[src/rtl/alu_exec_ctrl_pkg.sv]
// Shared definitions for the execute-stage sequencer: opcodes, condition
// codes, NZCV bit positions, FSM encoding and opcode-class helpers.
package alu_exec_ctrl_pkg;

   // Data-processing opcodes
   localparam logic [3:0] OP_AND = 4'h0;
   localparam logic [3:0] OP_EOR = 4'h1;
   localparam logic [3:0] OP_SUB = 4'h2;
   localparam logic [3:0] OP_RSB = 4'h3;
   localparam logic [3:0] OP_ADD = 4'h4;
   localparam logic [3:0] OP_ADC = 4'h5;
   localparam logic [3:0] OP_SBC = 4'h6;
   localparam logic [3:0] OP_RSC = 4'h7;
   localparam logic [3:0] OP_TST = 4'h8;
   localparam logic [3:0] OP_TEQ = 4'h9;
   localparam logic [3:0] OP_CMP = 4'hA;
   localparam logic [3:0] OP_CMN = 4'hB;
   localparam logic [3:0] OP_ORR = 4'hC;
   localparam logic [3:0] OP_MOV = 4'hD;
   localparam logic [3:0] OP_BIC = 4'hE;
   localparam logic [3:0] OP_MVN = 4'hF;

   // Condition codes
   localparam logic [3:0] COND_EQ = 4'h0;
   localparam logic [3:0] COND_NE = 4'h1;
   localparam logic [3:0] COND_CS = 4'h2;
   localparam logic [3:0] COND_CC = 4'h3;
   localparam logic [3:0] COND_MI = 4'h4;
   localparam logic [3:0] COND_PL = 4'h5;
   localparam logic [3:0] COND_VS = 4'h6;
   localparam logic [3:0] COND_VC = 4'h7;
   localparam logic [3:0] COND_HI = 4'h8;
   localparam logic [3:0] COND_LS = 4'h9;
   localparam logic [3:0] COND_GE = 4'hA;
   localparam logic [3:0] COND_LT = 4'hB;
   localparam logic [3:0] COND_GT = 4'hC;
   localparam logic [3:0] COND_LE = 4'hD;
   localparam logic [3:0] COND_AL = 4'hE;
   localparam logic [3:0] COND_NV = 4'hF;

   // Bit positions inside the {N,Z,C,V} nibble
   localparam int N_BIT = 3;
   localparam int Z_BIT = 2;
   localparam int C_BIT = 1;
   localparam int V_BIT = 0;

   typedef enum logic [1:0] {
      IDLE = 2'd0,
      COND = 2'd1,
      EXEC = 2'd2,
      WB   = 2'd3
   } state_t;

   // Compare/test opcodes: never write back, always update flags
   function automatic logic is_cmp_op(input logic [3:0] op);
      return (op[3:2] == 2'b10);
   endfunction

   // Opcodes whose C and V come from the adder
   function automatic logic is_arith_op(input logic [3:0] op);
      return ((op >= OP_SUB) && (op <= OP_RSC)) || (op == OP_CMP) || (op == OP_CMN);
   endfunction

endpackage

[src/rtl/alu_exec_ctrl_if.sv]
// Bundle of request, ALU, write-back, flag and statistics signals around
// the execute-stage sequencer.
//
// Request handshake: a request transfers on a rising clk edge where both
// req_valid and req_ready are high. req_ready is high only while the
// sequencer is idle; the request fields are captured on that edge and need
// not be held afterwards. The requester may raise req_valid at any time and
// must keep the fields stable while req_valid is high and req_ready is low.
interface alu_exec_ctrl_if
   import alu_exec_ctrl_pkg::*;
#(
   parameter int DATA_W = 32,
   parameter int CNT_W  = 16
);
   logic              req_valid;
   logic              req_ready;
   logic [3:0]        req_cond;
   logic [3:0]        req_op;
   logic              req_s;
   logic [3:0]        req_rd;
   logic [DATA_W-1:0] req_rn;
   logic [DATA_W-1:0] req_op2;

   logic [DATA_W-1:0] alu_src1;
   logic [DATA_W-1:0] alu_src2;
   logic [3:0]        alu_op;
   logic              alu_c_in;
   logic [DATA_W-1:0] alu_result;
   logic [3:0]        alu_nzcv;

   logic              wb_valid;
   logic [3:0]        wb_rd;
   logic [DATA_W-1:0] wb_data;

   logic              flag_load;
   logic [3:0]        flag_load_data;
   logic [3:0]        flags;

   logic [CNT_W-1:0]  exec_cnt;
   logic [CNT_W-1:0]  skip_cnt;

   state_t            dbg_state;

   // Sequencer side
   modport slave (
      input  req_valid, req_cond, req_op, req_s, req_rd, req_rn, req_op2,
      input  alu_result, alu_nzcv, flag_load, flag_load_data,
      output req_ready, alu_src1, alu_src2, alu_op, alu_c_in,
      output wb_valid, wb_rd, wb_data, flags, exec_cnt, skip_cnt, dbg_state
   );

   // Decode / ALU / register-file side
   modport master (
      output req_valid, req_cond, req_op, req_s, req_rd, req_rn, req_op2,
      output alu_result, alu_nzcv, flag_load, flag_load_data,
      input  req_ready, alu_src1, alu_src2, alu_op, alu_c_in,
      input  wb_valid, wb_rd, wb_data, flags, exec_cnt, skip_cnt, dbg_state
   );

endinterface

[src/rtl/alu_exec_ctrl_cond_check.sv]
// Condition-code evaluator: decides whether an instruction with the given
// 4-bit condition executes under the given NZCV flags. Purely combinational.
module alu_exec_ctrl_cond_check
   import alu_exec_ctrl_pkg::*;
(
   input  logic [3:0] cond,
   input  logic [3:0] nzcv,
   output logic       pass
);

   logic n, z, c, v;

   assign n = nzcv[N_BIT];
   assign z = nzcv[Z_BIT];
   assign c = nzcv[C_BIT];
   assign v = nzcv[V_BIT];

   // Condition table lookup
   always_comb begin
      pass = 1'b0;
      case (cond)
         COND_EQ: pass = z;
         COND_NE: pass = !z;
         COND_CS: pass = c;
         COND_CC: pass = !c;
         COND_MI: pass = n;
         COND_PL: pass = !n;
         COND_VS: pass = v;
         COND_VC: pass = !v;
         COND_HI: pass = c && !z;
         COND_LS: pass = !c || z;
         COND_GE: pass = (n == v);
         COND_LT: pass = (n != v);
         COND_GT: pass = !z && (n == v);
         COND_LE: pass = z || (n != v);
         COND_AL: pass = 1'b1;
         default: pass = 1'b0;
      endcase
   end

endmodule

[src/rtl/alu_exec_ctrl.sv]
// Execute-stage sequencer: accepts a data-processing request, checks its
// condition against the NZCV register, drives the external ALU for one
// cycle, then issues a one-cycle write-back and updates flags. Also keeps
// saturating executed/skipped instruction counters.
module alu_exec_ctrl
   import alu_exec_ctrl_pkg::*;
#(
   parameter int DATA_W = 32,
   parameter int CNT_W  = 16
)(
   input  logic          clk,
   input  logic          rst,
   alu_exec_ctrl_if.slave bus
);

   state_t            state_q, state_d;

   logic [3:0]        cond_q, op_q, rd_q;
   logic              s_q;
   logic [DATA_W-1:0] rn_q, op2_q;

   logic [DATA_W-1:0] result_q;
   logic [3:0]        nzcv_q;
   logic [DATA_W-1:0] src1_hold, src2_hold;

   logic [3:0]        flags_q;
   logic [CNT_W-1:0]  exec_q, skip_q;

   logic              cond_pass;
   logic              accept;
   logic              capture;
   logic              exec_inc;
   logic              skip_inc;
   logic              ready;
   logic              wb_strobe;
   logic [3:0]        alu_op_d;
   logic              flag_wr;

   alu_exec_ctrl_cond_check u_cond_check (
      .cond (cond_q),
      .nzcv (flags_q),
      .pass (cond_pass)
   );

   assign accept  = (state_q == IDLE) && bus.req_valid;
   assign flag_wr = (state_q == WB) && (s_q || is_cmp_op(op_q));

   // State register
   always_ff @(posedge clk or posedge rst) begin
      if (rst) state_q <= IDLE;
      else     state_q <= state_d;
   end

   // Next-state and per-state control strobes
   always_comb begin
      state_d   = state_q;
      ready     = 1'b0;
      wb_strobe = 1'b0;
      alu_op_d  = OP_AND;
      capture   = 1'b0;
      exec_inc  = 1'b0;
      skip_inc  = 1'b0;
      case (state_q)
         IDLE: begin
            ready = 1'b1;
            if (bus.req_valid) state_d = COND;
         end
         COND: begin
            if (cond_pass) begin
               state_d = EXEC;
            end else begin
               skip_inc = 1'b1;
               state_d  = IDLE;
            end
         end
         EXEC: begin
            alu_op_d = op_q;
            capture  = 1'b1;
            state_d  = WB;
         end
         WB: begin
            wb_strobe = !is_cmp_op(op_q);
            exec_inc  = 1'b1;
            state_d   = IDLE;
         end
         default: state_d = IDLE;
      endcase
   end

   // Request capture on the handshake edge
   always_ff @(posedge clk or posedge rst) begin
      if (rst) begin
         cond_q <= '0;
         op_q   <= '0;
         s_q    <= 1'b0;
         rd_q   <= '0;
         rn_q   <= '0;
         op2_q  <= '0;
      end else if (accept) begin
         cond_q <= bus.req_cond;
         op_q   <= bus.req_op;
         s_q    <= bus.req_s;
         rd_q   <= bus.req_rd;
         rn_q   <= bus.req_rn;
         op2_q  <= bus.req_op2;
      end
   end

   // ALU result capture at the end of EXEC; operands are held afterwards
   always_ff @(posedge clk or posedge rst) begin
      if (rst) begin
         result_q  <= '0;
         nzcv_q    <= '0;
         src1_hold <= '0;
         src2_hold <= '0;
      end else if (capture) begin
         result_q  <= bus.alu_result;
         nzcv_q    <= bus.alu_nzcv;
         src1_hold <= rn_q;
         src2_hold <= op2_q;
      end
   end

   // NZCV register: external load has priority over write-back update
   always_ff @(posedge clk or posedge rst) begin
      if (rst) begin
         flags_q <= '0;
      end else if (bus.flag_load) begin
         flags_q <= bus.flag_load_data;
      end else if (flag_wr) begin
         if (is_arith_op(op_q)) flags_q <= nzcv_q;
         else                   flags_q <= {nzcv_q[N_BIT], nzcv_q[Z_BIT], flags_q[C_BIT], flags_q[V_BIT]};
      end
   end

   // Saturating statistics counters
   always_ff @(posedge clk or posedge rst) begin
      if (rst) begin
         exec_q <= '0;
         skip_q <= '0;
      end else begin
         if (exec_inc && (exec_q != {CNT_W{1'b1}})) exec_q <= exec_q + 1'b1;
         if (skip_inc && (skip_q != {CNT_W{1'b1}})) skip_q <= skip_q + 1'b1;
      end
   end

   assign bus.req_ready = ready;
   assign bus.alu_src1  = (state_q == EXEC) ? rn_q  : src1_hold;
   assign bus.alu_src2  = (state_q == EXEC) ? op2_q : src2_hold;
   assign bus.alu_op    = alu_op_d;
   assign bus.alu_c_in  = flags_q[C_BIT];
   assign bus.wb_valid  = wb_strobe;
   assign bus.wb_rd     = rd_q;
   assign bus.wb_data   = result_q;
   assign bus.flags     = flags_q;
   assign bus.exec_cnt  = exec_q;
   assign bus.skip_cnt  = skip_q;
   assign bus.dbg_state = state_q;

endmodule

[src/flat_wrapper.sv]
// flat-port wrapper written by rule: the top's interface ports become plain ports
module alu_exec_ctrl_flat import alu_exec_ctrl_pkg::*;
#(
   parameter int DATA_W = 32,
   parameter int CNT_W  = 16
)
  (clk, rst, bus_req_valid, bus_req_cond, bus_req_op, bus_req_s, bus_req_rd, bus_req_rn, bus_req_op2, bus_alu_result, bus_alu_nzcv, bus_flag_load, bus_flag_load_data, bus_req_ready, bus_alu_src1, bus_alu_src2, bus_alu_op, bus_alu_c_in, bus_wb_valid, bus_wb_rd, bus_wb_data, bus_flags, bus_exec_cnt, bus_skip_cnt, bus_dbg_state);
  alu_exec_ctrl_if #(.DATA_W(DATA_W), .CNT_W(CNT_W)) bus_i ();
  input  logic clk;
  input  logic rst;
  input wire logic [$bits(bus_i.req_valid)-1:0] bus_req_valid;
  input wire logic [$bits(bus_i.req_cond)-1:0] bus_req_cond;
  input wire logic [$bits(bus_i.req_op)-1:0] bus_req_op;
  input wire logic [$bits(bus_i.req_s)-1:0] bus_req_s;
  input wire logic [$bits(bus_i.req_rd)-1:0] bus_req_rd;
  input wire logic [$bits(bus_i.req_rn)-1:0] bus_req_rn;
  input wire logic [$bits(bus_i.req_op2)-1:0] bus_req_op2;
  input wire logic [$bits(bus_i.alu_result)-1:0] bus_alu_result;
  input wire logic [$bits(bus_i.alu_nzcv)-1:0] bus_alu_nzcv;
  input wire logic [$bits(bus_i.flag_load)-1:0] bus_flag_load;
  input wire logic [$bits(bus_i.flag_load_data)-1:0] bus_flag_load_data;
  output wire logic [$bits(bus_i.req_ready)-1:0] bus_req_ready;
  output wire logic [$bits(bus_i.alu_src1)-1:0] bus_alu_src1;
  output wire logic [$bits(bus_i.alu_src2)-1:0] bus_alu_src2;
  output wire logic [$bits(bus_i.alu_op)-1:0] bus_alu_op;
  output wire logic [$bits(bus_i.alu_c_in)-1:0] bus_alu_c_in;
  output wire logic [$bits(bus_i.wb_valid)-1:0] bus_wb_valid;
  output wire logic [$bits(bus_i.wb_rd)-1:0] bus_wb_rd;
  output wire logic [$bits(bus_i.wb_data)-1:0] bus_wb_data;
  output wire logic [$bits(bus_i.flags)-1:0] bus_flags;
  output wire logic [$bits(bus_i.exec_cnt)-1:0] bus_exec_cnt;
  output wire logic [$bits(bus_i.skip_cnt)-1:0] bus_skip_cnt;
  output wire logic [$bits(bus_i.dbg_state)-1:0] bus_dbg_state;
  assign bus_i.req_valid = bus_req_valid;
  assign bus_i.req_cond = bus_req_cond;
  assign bus_i.req_op = bus_req_op;
  assign bus_i.req_s = bus_req_s;
  assign bus_i.req_rd = bus_req_rd;
  assign bus_i.req_rn = bus_req_rn;
  assign bus_i.req_op2 = bus_req_op2;
  assign bus_i.alu_result = bus_alu_result;
  assign bus_i.alu_nzcv = bus_alu_nzcv;
  assign bus_i.flag_load = bus_flag_load;
  assign bus_i.flag_load_data = bus_flag_load_data;
  assign bus_req_ready = bus_i.req_ready;
  assign bus_alu_src1 = bus_i.alu_src1;
  assign bus_alu_src2 = bus_i.alu_src2;
  assign bus_alu_op = bus_i.alu_op;
  assign bus_alu_c_in = bus_i.alu_c_in;
  assign bus_wb_valid = bus_i.wb_valid;
  assign bus_wb_rd = bus_i.wb_rd;
  assign bus_wb_data = bus_i.wb_data;
  assign bus_flags = bus_i.flags;
  assign bus_exec_cnt = bus_i.exec_cnt;
  assign bus_skip_cnt = bus_i.skip_cnt;
  assign bus_dbg_state = bus_i.dbg_state;
  alu_exec_ctrl #(.DATA_W(DATA_W), .CNT_W(CNT_W)) u_core (.clk(clk), .rst(rst), .bus(bus_i));
endmodule
[config.mk]
export PLATFORM = asap7
export DESIGN_NAME = alu_exec_ctrl_flat
export DESIGN_NICKNAME = d
export VERILOG_FILES = /design/src/rtl/alu_exec_ctrl_pkg.sv /design/src/rtl/alu_exec_ctrl_if.sv /design/src/rtl/alu_exec_ctrl_cond_check.sv /design/src/rtl/alu_exec_ctrl.sv /design/src/flat_wrapper.sv
export SDC_FILE = /design/constraint.sdc
export NUM_CORES = 1
export LEC_CHECK = 0
export BUFFER_PORTS_ARGS = -buffer_cell BUFx4_ASAP7_75t_R
export CORE_ASPECT_RATIO = 2
export CORE_UTILIZATION = 49
export CORNER = TC
export CTS_CLUSTER_DIAMETER = 20
export DETAILED_ROUTE_END_ITERATION = 12
export PLACE_DENSITY = 0.85
export SLEW_MARGIN = 10
export SYNTH_ARGS = -nofsm -noshare
export SYNTH_HDL_FRONTEND = slang
export SYNTH_HIERARCHICAL = 1
export SYNTH_MINIMUM_KEEP_SIZE = 0
export SYNTH_SLANG_ARGS = --single-unit
[constraint.sdc]
# times in ps, capacitances in fF
create_clock -name clk -period 650 [get_ports clk]
set_clock_uncertainty 15 [all_clocks]
set_input_delay 130 -clock clk [delete_from_list [all_inputs] [get_ports clk]]
set_output_delay 130 -clock clk [all_outputs]
set_load 1 [all_outputs]
==> impl_metrics.yaml, run 1 <==
layout:
  drive_above_1_share_pct: 34.8
  n_fill_cell: 1327
  antenna_cells: 0
  layout_commonest_cell: "BUFx4"
  final_cell_mix: "BUFx4, DFFASRHQNx1, TIEHIx1"
  layout.nets: 1437
  fin_cells: 1498
  area_growth_pct: 31.2
floorplanning:
  io_pins: 266
  die-height_um: 26.0
  dieArea_um2: 364
  num_rows: 88
  fp.dieW_um: 14.0
  start_util_pct: 49.9
  core-area_um2: 284
place:
  place_congestion: 0.585
  pre_cts_ws_ps: 233
  io_buffers: 265
  dp_hpwl_mm: 2.28
  dp_cells: 1475
cts:
  clock_latency_ps: 81
  cts_tree: "built"
  cts_setup_buffers: 0
  ctsHoldBuffers: 0
  clockBufferDepth: 3
  cts.repair.resized: 0
  cts.sinks: 215
  htreeDepth: 1
  clkTransAtPathRegs_ps: 20
  cts_made_buffers: 12
  clockRootBuffer: "BUFx8"
sta:
  slew-limit-headroom_pct: 40.7
  hold_viol: 0
  maxSlewViolCount: 0
  whs_ps: 39.5
  setup_violations: 0
  rsz0062_at_grt: "false"
  max_clock_freq_mhz: 1970
  tightest_slew_ps: 190
  period_share_pct: 78.3
  fin_crit_ps: 509
  fin_tns_setup_ps: 0
  timing.final.ws_setup_ps: 141
logic_synthesis:
  avgSynthCellArea_um2: 0.163
  syn_area_um2: 141
  synth_flop_cell: "DFFASRHQNx1"
  synthArstFlopShare_pct: 100
  seq_area_frac_synth_pct: 57.7
  syn_inst: 866
  synth_cell_types: 32
  synth_seq_cells: 215
  ys_warn_count: 34
setup_path:
  crit_slowest_cell: "BUFx3"
  worstPathRequired_ps: 505
  crit_start: "u_core/bus.dbg_state[1]$_DFFE_PP0P_"
  worstPathArrival_ps: 364
  startpoint_type: "flop"
  end_kind: "primary output"
  regToRegSetupSlack_ps: 180
  r2r-end: "u_core/rn_q[1]$_DFFE_PP0P_"
  r2r-start: "u_core/bus.dbg_state[0]$_DFFE_PP0P_"
  crit_chain: "INVx2, BUFx3, AND3x1, AOI21x1, BUFx4"
  worstSetupPathType: "reg -> out"
  cp_max_fo: 71
  cp-endpoint: "bus_alu_src2[28]"
  reg2reg_depth: 7
  slowest_delay_ps: 86
detailed_routing:
  totalWireLength_mm: 3.15
  viasPerCell: 6.60
  drt_iter0_markers: 218
  drc: 0
  ant_nets: 0
  dr.pass1.iters: 5
  wire_per_inst_um: 2.10
  num_vias: 9887
grt:
  grt_first_pass_wirelength_mm: 4.86
  grt_pass1_vias: 9153
  grt_usage_pct: 10.2
  grt_max_degree: 139
  overflow: 0
pwr:
  power.total_mw: 1.86
  p_leak_nw: 135
  p_per_area_mw_per_mm2: 10000
  ir_drop_mv: 3.09
hold_path:
  hold_path_class: "reg -> reg"
run_status:
  status: "finished clean"
job:
  maxCapViolCount: 0
stage by stage:
stage	utilization (%)	instance area [um2]
CTS	64.9	184
global route	65.4	185
global placement	63.4	180
finish	65.4	185
floorplan	-	151
detailed placement	63.4	180
cell families (layout without fill, tap and decap cells):
family	Yosys count	count (layout)	synth area share [%]
other	1	215	0.0309
DFF	215	215	57.7
AOI/OAI and AO/OA	222	222	17.1
xor gates and xnor gates	24	24	2.81
and+or+nand+nor	259	259	16.6
buffers and inverters	145	387	5.80
worst max-delay path, delay by kind of cell (launching register included):
kind / cells / cell delay (ps)
AOI/OAI and AO/OA: 1 / 14
buffers and inverters: 3 / 135
DFF: 1 / 66
and+or+nand+nor: 1 / 53
state kept, by name (all words and copies together) (netlist names):
register              count
u_core/op_q               4
u_core/bus.skip_cnt      16
u_core/bus.dbg_state      2
u_core/bus.wb_data       32
u_core/rn_q              32
u_core/nzcv_q             4
u_core/s_q                1
u_core/bus.wb_rd          4
u_core/src2_hold         32
u_core/bus.flags          4
u_core/bus.exec_cnt      16
u_core/op2_q             32
u_core/src1_hold         32
u_core/cond_q             4
worst min-delay path by stage:
| stage | cells after the start | endpoint | start | slack [ps] |
|---|---|---|---|---|
| 6_report | 1 | u_core/src2_hold[22]$_DFFE_PP0P_ | u_core/src2_hold[22]$_DFFE_PP0P_ | 39 |
| 5_1_grt | 2 | u_core/op2_q[1]$_DFFE_PP0P_ | rst | 38 |
| 2_1_floorplan | 1 | u_core/src1_hold[0]$_DFFE_PP0P_ | u_core/src1_hold[0]$_DFFE_PP0P_ | 41 |
| 3_5_place_dp | 1 | u_core/src1_hold[6]$_DFFE_PP0P_ | u_core/src1_hold[6]$_DFFE_PP0P_ | 40 |
| 4_1_cts | 1 | u_core/src1_hold[6]$_DFFE_PP0P_ | u_core/src1_hold[6]$_DFFE_PP0P_ | 40 |
| 3_3_place_gp | 1 | u_core/src2_hold[5]$_DFFE_PP0P_ | u_core/src2_hold[5]$_DFFE_PP0P_ | 40 |
cells in the mapped netlist (8+ instances only):
cell type    count  area (um2)
XNOR2x1          8        1.40
AND3x1          68        5.95
AND2x2           8       0.700
NOR2x1          11       0.962
AO21x1          12        1.05
OR3x1           46        4.02
DFFASRHQNx1    215        81.5
BUFx2           47        3.43
NAND2x1         83        7.26
OR4x1           25        2.55
XNOR2x2         15        2.41
AOI21x1         72        8.40
OA21x2         122        12.5
INVx1           89        3.89
power by group:
part           switching [mW]  internal, mW
Sequential              0.103         0.633
Combinational           0.396         0.459
Clock                   0.133         0.133
cell type report:
type | count | area (um2) | share of cell area [%]
Tie cell | 215 | 9.40 | 5.07
Timing Repair Buffer | 277 | 29.4 | 15.8
Tap cell | 176 | 5.13 | 2.77
Multi-Input combinational cell | 505 | 51.6 | 27.8
Inverter | 90 | 4.01 | 2.16
Clock inverter | 5 | 0.423 | 0.228
Clock buffer | 15 | 4.01 | 2.16
Sequential cell | 215 | 81.5 | 43.9
routing by layer:
layer  routed length, um  global-route usage [%]  part of all wire [%]  vias to the layer above
M6                     0                       0                     0                        0
M7                     0                       0                     0                        -
M5                   132                    3.06                   4.2                        0
M3                  1610                    21.9                    51                      737
M4                   378                    3.70                    12                      124
M1                     -                       -                     -                     3553
M2                  1030                    21.5                    33                     5473
Note: power is estimated with default switching activity, not from simulation.
==> run 2: changes to the inputs <==
==> constraint.sdc (replaced) <==
# times in ps, capacitances in fF
create_clock -name clk -period 450 [get_ports clk]
set_clock_uncertainty 15 [all_clocks]
set_input_delay 90 -clock clk [delete_from_list [all_inputs] [get_ports clk]]
set_output_delay 90 -clock clk [all_outputs]
set_load 1 [all_outputs]
==> run 2 against run 1 <==
Total power increased by 45%. Via count decreased by 0.27%. Clock power grew 45%. Die area is the same. Clock-buffer cell count is 2 higher. Setup slack got worse by 130 ps. Sequential share of layout area up 0.052 points. Cell area fell by 0.12%. Core utilization shrank 0.077 points. First-iteration DRC count is 2.3% higher. Combinational power rose by 45%. Flip-flop and latch count stayed put. Largest cell class unchanged.
==> impl_metrics.yaml, run 2 (same netlist as run 1, synthesis figures left out) <==
run_status:
  status: "finished clean"
setup_path:
  regToRegSetupSlack_ps: 17
  crit_start: "u_core/bus.dbg_state[0]$_DFFE_PP0P_"
  worstSetupPathType: "reg -> out"
  cp_max_fo: 50
  worstPathRequired_ps: 345
  crit_slowest_cell: "DFFASRHQNx1"
  r2r-start: "u_core/bus.flags[0]$_DFFE_PP0P_"
  crit_chain: "BUFx3, AND3x1, AOI21x1, BUFx4"
  slowest_delay_ps: 74
  worstPathArrival_ps: 330
  end_kind: "primary output"
  startpoint_type: "flop"
sta:
  rsz0062_at_grt: "false"
  maxSlewViolCount: 0
  fin_crit_ps: 435
  tightest_slew_ps: 172
  whs_ps: 23.9
  max_clock_freq_mhz: 2300
  period_share_pct: 96.7
  slew-limit-headroom_pct: 46.3
  hold_viol: 0
  setup_violations: 0
  fin_tns_setup_ps: 0
pwr:
  p_leak_nw: 134
  ir_drop_mv: 5.88
  p_per_area_mw_per_mm2: 14500
  power.total_mw: 2.68
cts:
  htreeDepth: 1
  cts.sinks: 215
  cts_tree: "built"
  clkTransAtPathRegs_ps: 19
  clockRootBuffer: "BUFx8"
  cts_made_buffers: 12
  clockBufferDepth: 3
  clock_latency_ps: 80
detailed_routing:
  wire_per_inst_um: 2.08
  wl_m4_um: 341
  dr.pass1.iters: 4
  wl_m2_mm: 1.06
  drc: 0
  ant_nets: 0
  totalWireLength_mm: 3.12
  drt_iter0_markers: 223
  route.m3.wl_mm: 1.59
  viasPerCell: 6.56
  num_vias: 9860
place:
  placed_area_um2: 181
  dp_hpwl_mm: 2.32
  place_congestion: 0.584
  io_buffers: 265
floorplanning:
  die-height_um: 26.0
  num_rows: 88
  dieArea_um2: 364
  start_util_pct: 49.9
  io_pins: 266
  core-area_um2: 284
  fp.dieW_um: 14.0
layout:
  layout_commonest_cell: "BUFx4"
  fin_area_um2: 185
  final_cell_mix: "BUFx4, DFFASRHQNx1, TIEHIx1"
  n_fill_cell: 1325
  postLayoutCoreUtil_pct: 65.3
  layout.nets: 1442
  area_growth_pct: 31.1
  antenna_cells: 0
  drive_above_1_share_pct: 35.0
hold_path:
  hold_path_class: "in -> reg"
  hp-start: "bus_req_rn[27]"
grt:
  grt_first_pass_wirelength_mm: 4.86
  grt_pass1_vias: 9149
  grt_max_degree: 78
  grt_usage_pct: 10.3
  overflow: 0
job:
  maxCapViolCount: 0
run 2: changes by cell type in the layout (fill, tap and decap cells not counted), sizes merged:
cell     before  now
CKINVDC       0    1
INV          95   91
BUF         292  299
run 2: metal layers:
layer | global-route usage (%) | vias to the layer above | part of all wire [%]
M7 | 0 | - | 0
M6 | 0 | 0 | 0
M5 | 2.99 | 0 | 4.2
M4 | 3.51 | 120 | 11
M3 | 21.9 | 690 | 51
M2 | 22.0 | 5487 | 34
M1 | - | 3563 | -
run 2: where the power goes:
group / leakage [nW] / internal [mW] / switching, mW
Sequential: 39.6 / 0.914 / 0.147
Combinational: 87.7 / 0.663 / 0.574
Clock: 6.74 / 0.195 / 0.192
run 2: stage by stage:
step / worst slack (ps) / cells
4_1_cts: 2.40 / 1501
5_1_grt: 3.45 / 1502
3_3_place_gp: 31.5 / 1482
2_1_floorplan: 58.1 / 1080
3_5_place_dp: 27.2 / 1482
6_report: 14.8 / 1502
run 2: path summary, 6_finish.rpt:
path	cells past startpoint	endpoint
max	4	bus_alu_src1[7]
min	2	u_core/rn_q[27]$_DFFE_PP0P_
max reg2reg	8	u_core/bus.skip_cnt[13]$_DFFE_PP0P_
min reg2reg	1	u_core/src2_hold[8]$_DFFE_PP0P_
max in group asynchronous	3	u_core/src1_hold[16]$_DFFE_PP0P_
min in group asynchronous	2	u_core/src1_hold[31]$_DFFE_PP0P_
run 2: final cells by class:
class                      instances  area [um2]  area share (%)
multi-input combinational        505        51.6            27.9
tie                              215        9.40            5.08
clock inverter                     2       0.496           0.268
clock buffer                      17        4.13            2.23
inverter                          90        4.01            2.16
tap                              176        5.13            2.77
timing repair buffer             282        29.0            15.6
sequential                       215        81.5            44.0
run 2: repair_timing:
item | in CTS | in global routing
gates cloned | 0 | 0
setup endpoints to repair | 11 | 35
hold buffers | 0 | 0
setup buffers | 0 | 1
hold endpoints to repair | 0 | 0
gates resized for setup | 1 | 1
run 2: worst max-delay path, delay by kind of cell (launching register included):
| family | cells | cell delay (ps) |
|---|---|---|
| buf+inv | 2 | 105 |
| flops | 1 | 74 |
| simple gates | 1 | 41 |
| compound gates | 1 | 14 |
==> run 3: changes to the inputs <==
--- a/config.mk
+++ b/config.mk
@@ -5,9 +5,10 @@
 export SDC_FILE = /design/constraint.sdc
 export NUM_CORES = 1
 export LEC_CHECK = 0
+export ABC_AREA = 1
 export BUFFER_PORTS_ARGS = -buffer_cell BUFx4_ASAP7_75t_R
 export CORE_ASPECT_RATIO = 2
-export CORE_UTILIZATION = 49
+export CORE_UTILIZATION = 50
 export CORNER = TC
 export CTS_CLUSTER_DIAMETER = 20
 export DETAILED_ROUTE_END_ITERATION = 12
==> run 3 against run 2 <==
Synthesized area is 5.6% higher. Via count is 4.6% higher. Clock-buffer cell count is 3 lower. Synthesized cell count is 12% higher. Non-clock buffer count stayed put. Routed wire length is 1.7% higher. Clock power is 1% lower. Core utilization is 0.089 points lower. Flip-flop and latch count stayed put. Die area is 3.1% higher. Worst hold slack worse by 9.6 ps. Highest routed layer is now M6. Largest cell class unchanged. Total power is 4.4% higher.
==> impl_metrics.yaml, run 3 <==
run_status:
  status: "finished clean"
logic_synthesis:
  seq_area_frac_synth_pct: 54.6
  ys_warn_count: 34
  synthTopCellsByArea: "DFFASRHQNx1, AO21x1, NOR2x1"
  yosysMostFrequentCell: "DFFASRHQNx1"
  synth_flop_cell: "DFFASRHQNx1"
  synthTopCellsByCount: "DFFASRHQNx1, AO21x1, NOR2x1, INVx1, OAI21x1"
  synth_cell_types: 30
  synth_seq_cells: 215
  avgSynthCellArea_um2: 0.154
  syn_area_um2: 149
  syn_inst: 970
  synthArstFlopShare_pct: 100
  synth.top_cell.area_share_pct: 54.6
  yosysTopAreaCell: "DFFASRHQNx1"
sta:
  tightest_slew_ps: 250
  period_share_pct: 97.4
  fin_crit_ps: 438
  setup_violations: 0
  fin_tns_setup_ps: 0
  rsz0062_at_grt: "false"
  maxSlewViolCount: 0
  hold_viol: 0
  max_clock_freq_mhz: 2280
  slew-limit-headroom_pct: 21.8
setup_path:
  crit_chain: "INVx3, NOR2x1, INVx3, BUFx6f, OAI21x1, BUFx4"
  r2r-start: "u_core/cond_q[0]$_DFFE_PP0P_"
  cp_common_cell: "INVx3"
  end_kind: "primary output"
  path_depth: 6
  worstPathArrival_ps: 333
  cp-endpoint: "bus_alu_src1[18]"
  critical_path_buf_inv_count: 4
  reg2reg_depth: 13
  regToRegSetupSlack_ps: 27
  slowest_delay_ps: 70
  worstSetupPathType: "reg -> out"
  cp_max_fo: 28
  worstPathRequired_ps: 345
  startpoint_type: "flop"
  crit_slowest_cell: "DFFASRHQNx1"
  cp_top_family: "buffers and inverters"
  crit_start: "u_core/bus.dbg_state[0]$_DFFE_PP0P_"
  r2r-end: "u_core/bus.skip_cnt[1]$_DFFE_PP0P_"
place:
  io_buffers: 265
  dp_cells: 1588
  place_congestion: 0.571
  dp_hpwl_mm: 2.41
layout:
  fin_cells: 1608
  area_growth_pct: 29.0
  antenna_cells: 0
  final_cell_mix: "BUFx4, DFFASRHQNx1, TIEHIx1"
  layout.nets: 1544
  layout_commonest_cell: "BUFx4"
  drive_above_1_share_pct: 25.2
detailed_routing:
  wire_per_inst_um: 1.97
  wl_m4_um: 503
  drc: 0
  dr.pass1.iters: 4
  viasPerCell: 6.41
  totalWireLength_mm: 3.17
  drt_iter0_markers: 312
  route.m3.wl_mm: 1.47
  num_vias: 10300
  ant_nets: 0
  wl_m2_mm: 1.12
pwr:
  p_leak_nw: 132
  ir_drop_mv: 4.07
  p_per_area_mw_per_mm2: 14500
floorplanning:
  start_util_pct: 50.6
  core-area_um2: 295
  die-height_um: 26.4
  num_rows: 90
  io_pins: 266
  dieArea_um2: 376
  fp.dieW_um: 14.2
cts:
  clock_latency_ps: 83
  clkTransAtPathRegs_ps: 18
  htreeDepth: 1
  cts.sinks: 215
  clockRootBuffer: "BUFx8"
  clockBufferDepth: 3
  cts_made_buffers: 12
  cts_tree: "built"
grt:
  grt_max_degree: 76
  overflow: 0
  grt_first_pass_wirelength_mm: 5.03
  grt_pass1_vias: 9717
  grt_usage_pct: 10.2
hold_path:
  hold_path_class: "in -> async"
job:
  maxCapViolCount: 0
[run 3: cell count changes after synthesis, moves of 8 or more]
cell     change
AND3x1      -62
AO21x1     +179
AOI21x1     -57
INVx1       +10
NAND2x1     -26
NOR2x1     +161
OA21x2     -120
OAI21x1     +84
OR3x1       -44
OR4x1       -25
XNOR2x1      -8
XNOR2x2     -14
XOR2x2      +25
[run 3: final cells by class]
cell class	count	area [um2]
fillers	1432	103
well taps	180	5.25
inverters	105	4.93
multi-input cells	592	58.2
repair buffers	282	29.0
clock inverters	5	0.423
tie cells	215	9.40
clock buffers	14	3.91
flip-flops and latches	215	81.5
[run 3: timing repair]
item / in CTS / in global routing
setup endpoints to repair: 1 / 29
gates resized for setup: 2 / 1
hold buffers: 0 / 0
setup buffers: 0 / 1
[run 3: how the worst min path moves through the flow]
| stage | to | slack, ps | cells past startpoint |
|---|---|---|---|
| floorplan | u_core/bus.flags[0]$_DFFE_PP0P_ | 40 | 1 |
| global placement | u_core/bus.flags[0]$_DFFE_PP0P_ | 41 | 1 |
| CTS | u_core/rn_q[14]$_DFFE_PP0P_ | 20 | 2 |
| detailed placement | u_core/bus.flags[0]$_DFFE_PP0P_ | 42 | 1 |
| global route | u_core/op2_q[30]$_DFFE_PP0P_ | 15 | 2 |
| finish | u_core/bus.skip_cnt[13]$_DFFE_PP0P_ | 14 | 2 |
[run 3: cells by family (layout without fill, tap and decap cells)]
kind of cell | count (synthesis) | count (layout) | share of synthesized area (%)
other cells | 1 | 215 | 0.0293
xor+xnor | 28 | 28 | 3.02
compound gates | 299 | 299 | 19.6
buf+inv | 162 | 406 | 6.39
simple gates | 265 | 265 | 16.4
flops | 215 | 215 | 54.6
[run 3: report_power, final]
group          switching (mW)  internal, mW
logic                   0.681         0.680
clock network           0.193         0.189
registers               0.181         0.877
total                    1.06          1.75
[run 3: stage by stage]
stage	instance area, um2	hold WS, ps	util [%]	power [mW]	setup WS, ps
final	193	14.3	65.2	2.80	11.7
after global routing	193	15.0	65.2	2.90	1.52
after CTS	193	19.9	65.2	2.81	4.91
after detailed placement	188	41.8	63.7	2.43	24.1
after global placement	188	41.3	63.7	2.40	33.9
after floorplan	159	39.9	-	1.99	58.1
[run 3: per-layer routing]
metal / track usage, % / share of wire, % / vias to the layer above
M7: 0 / 0 / -
M6: 0 / 0.032 / 0
M5: 2.11 / 2.6 / 2
M4: 5.95 / 16 / 82
M3: 19.3 / 46 / 747
M2: 23.6 / 35 / 5723
M1: - / - / 3756
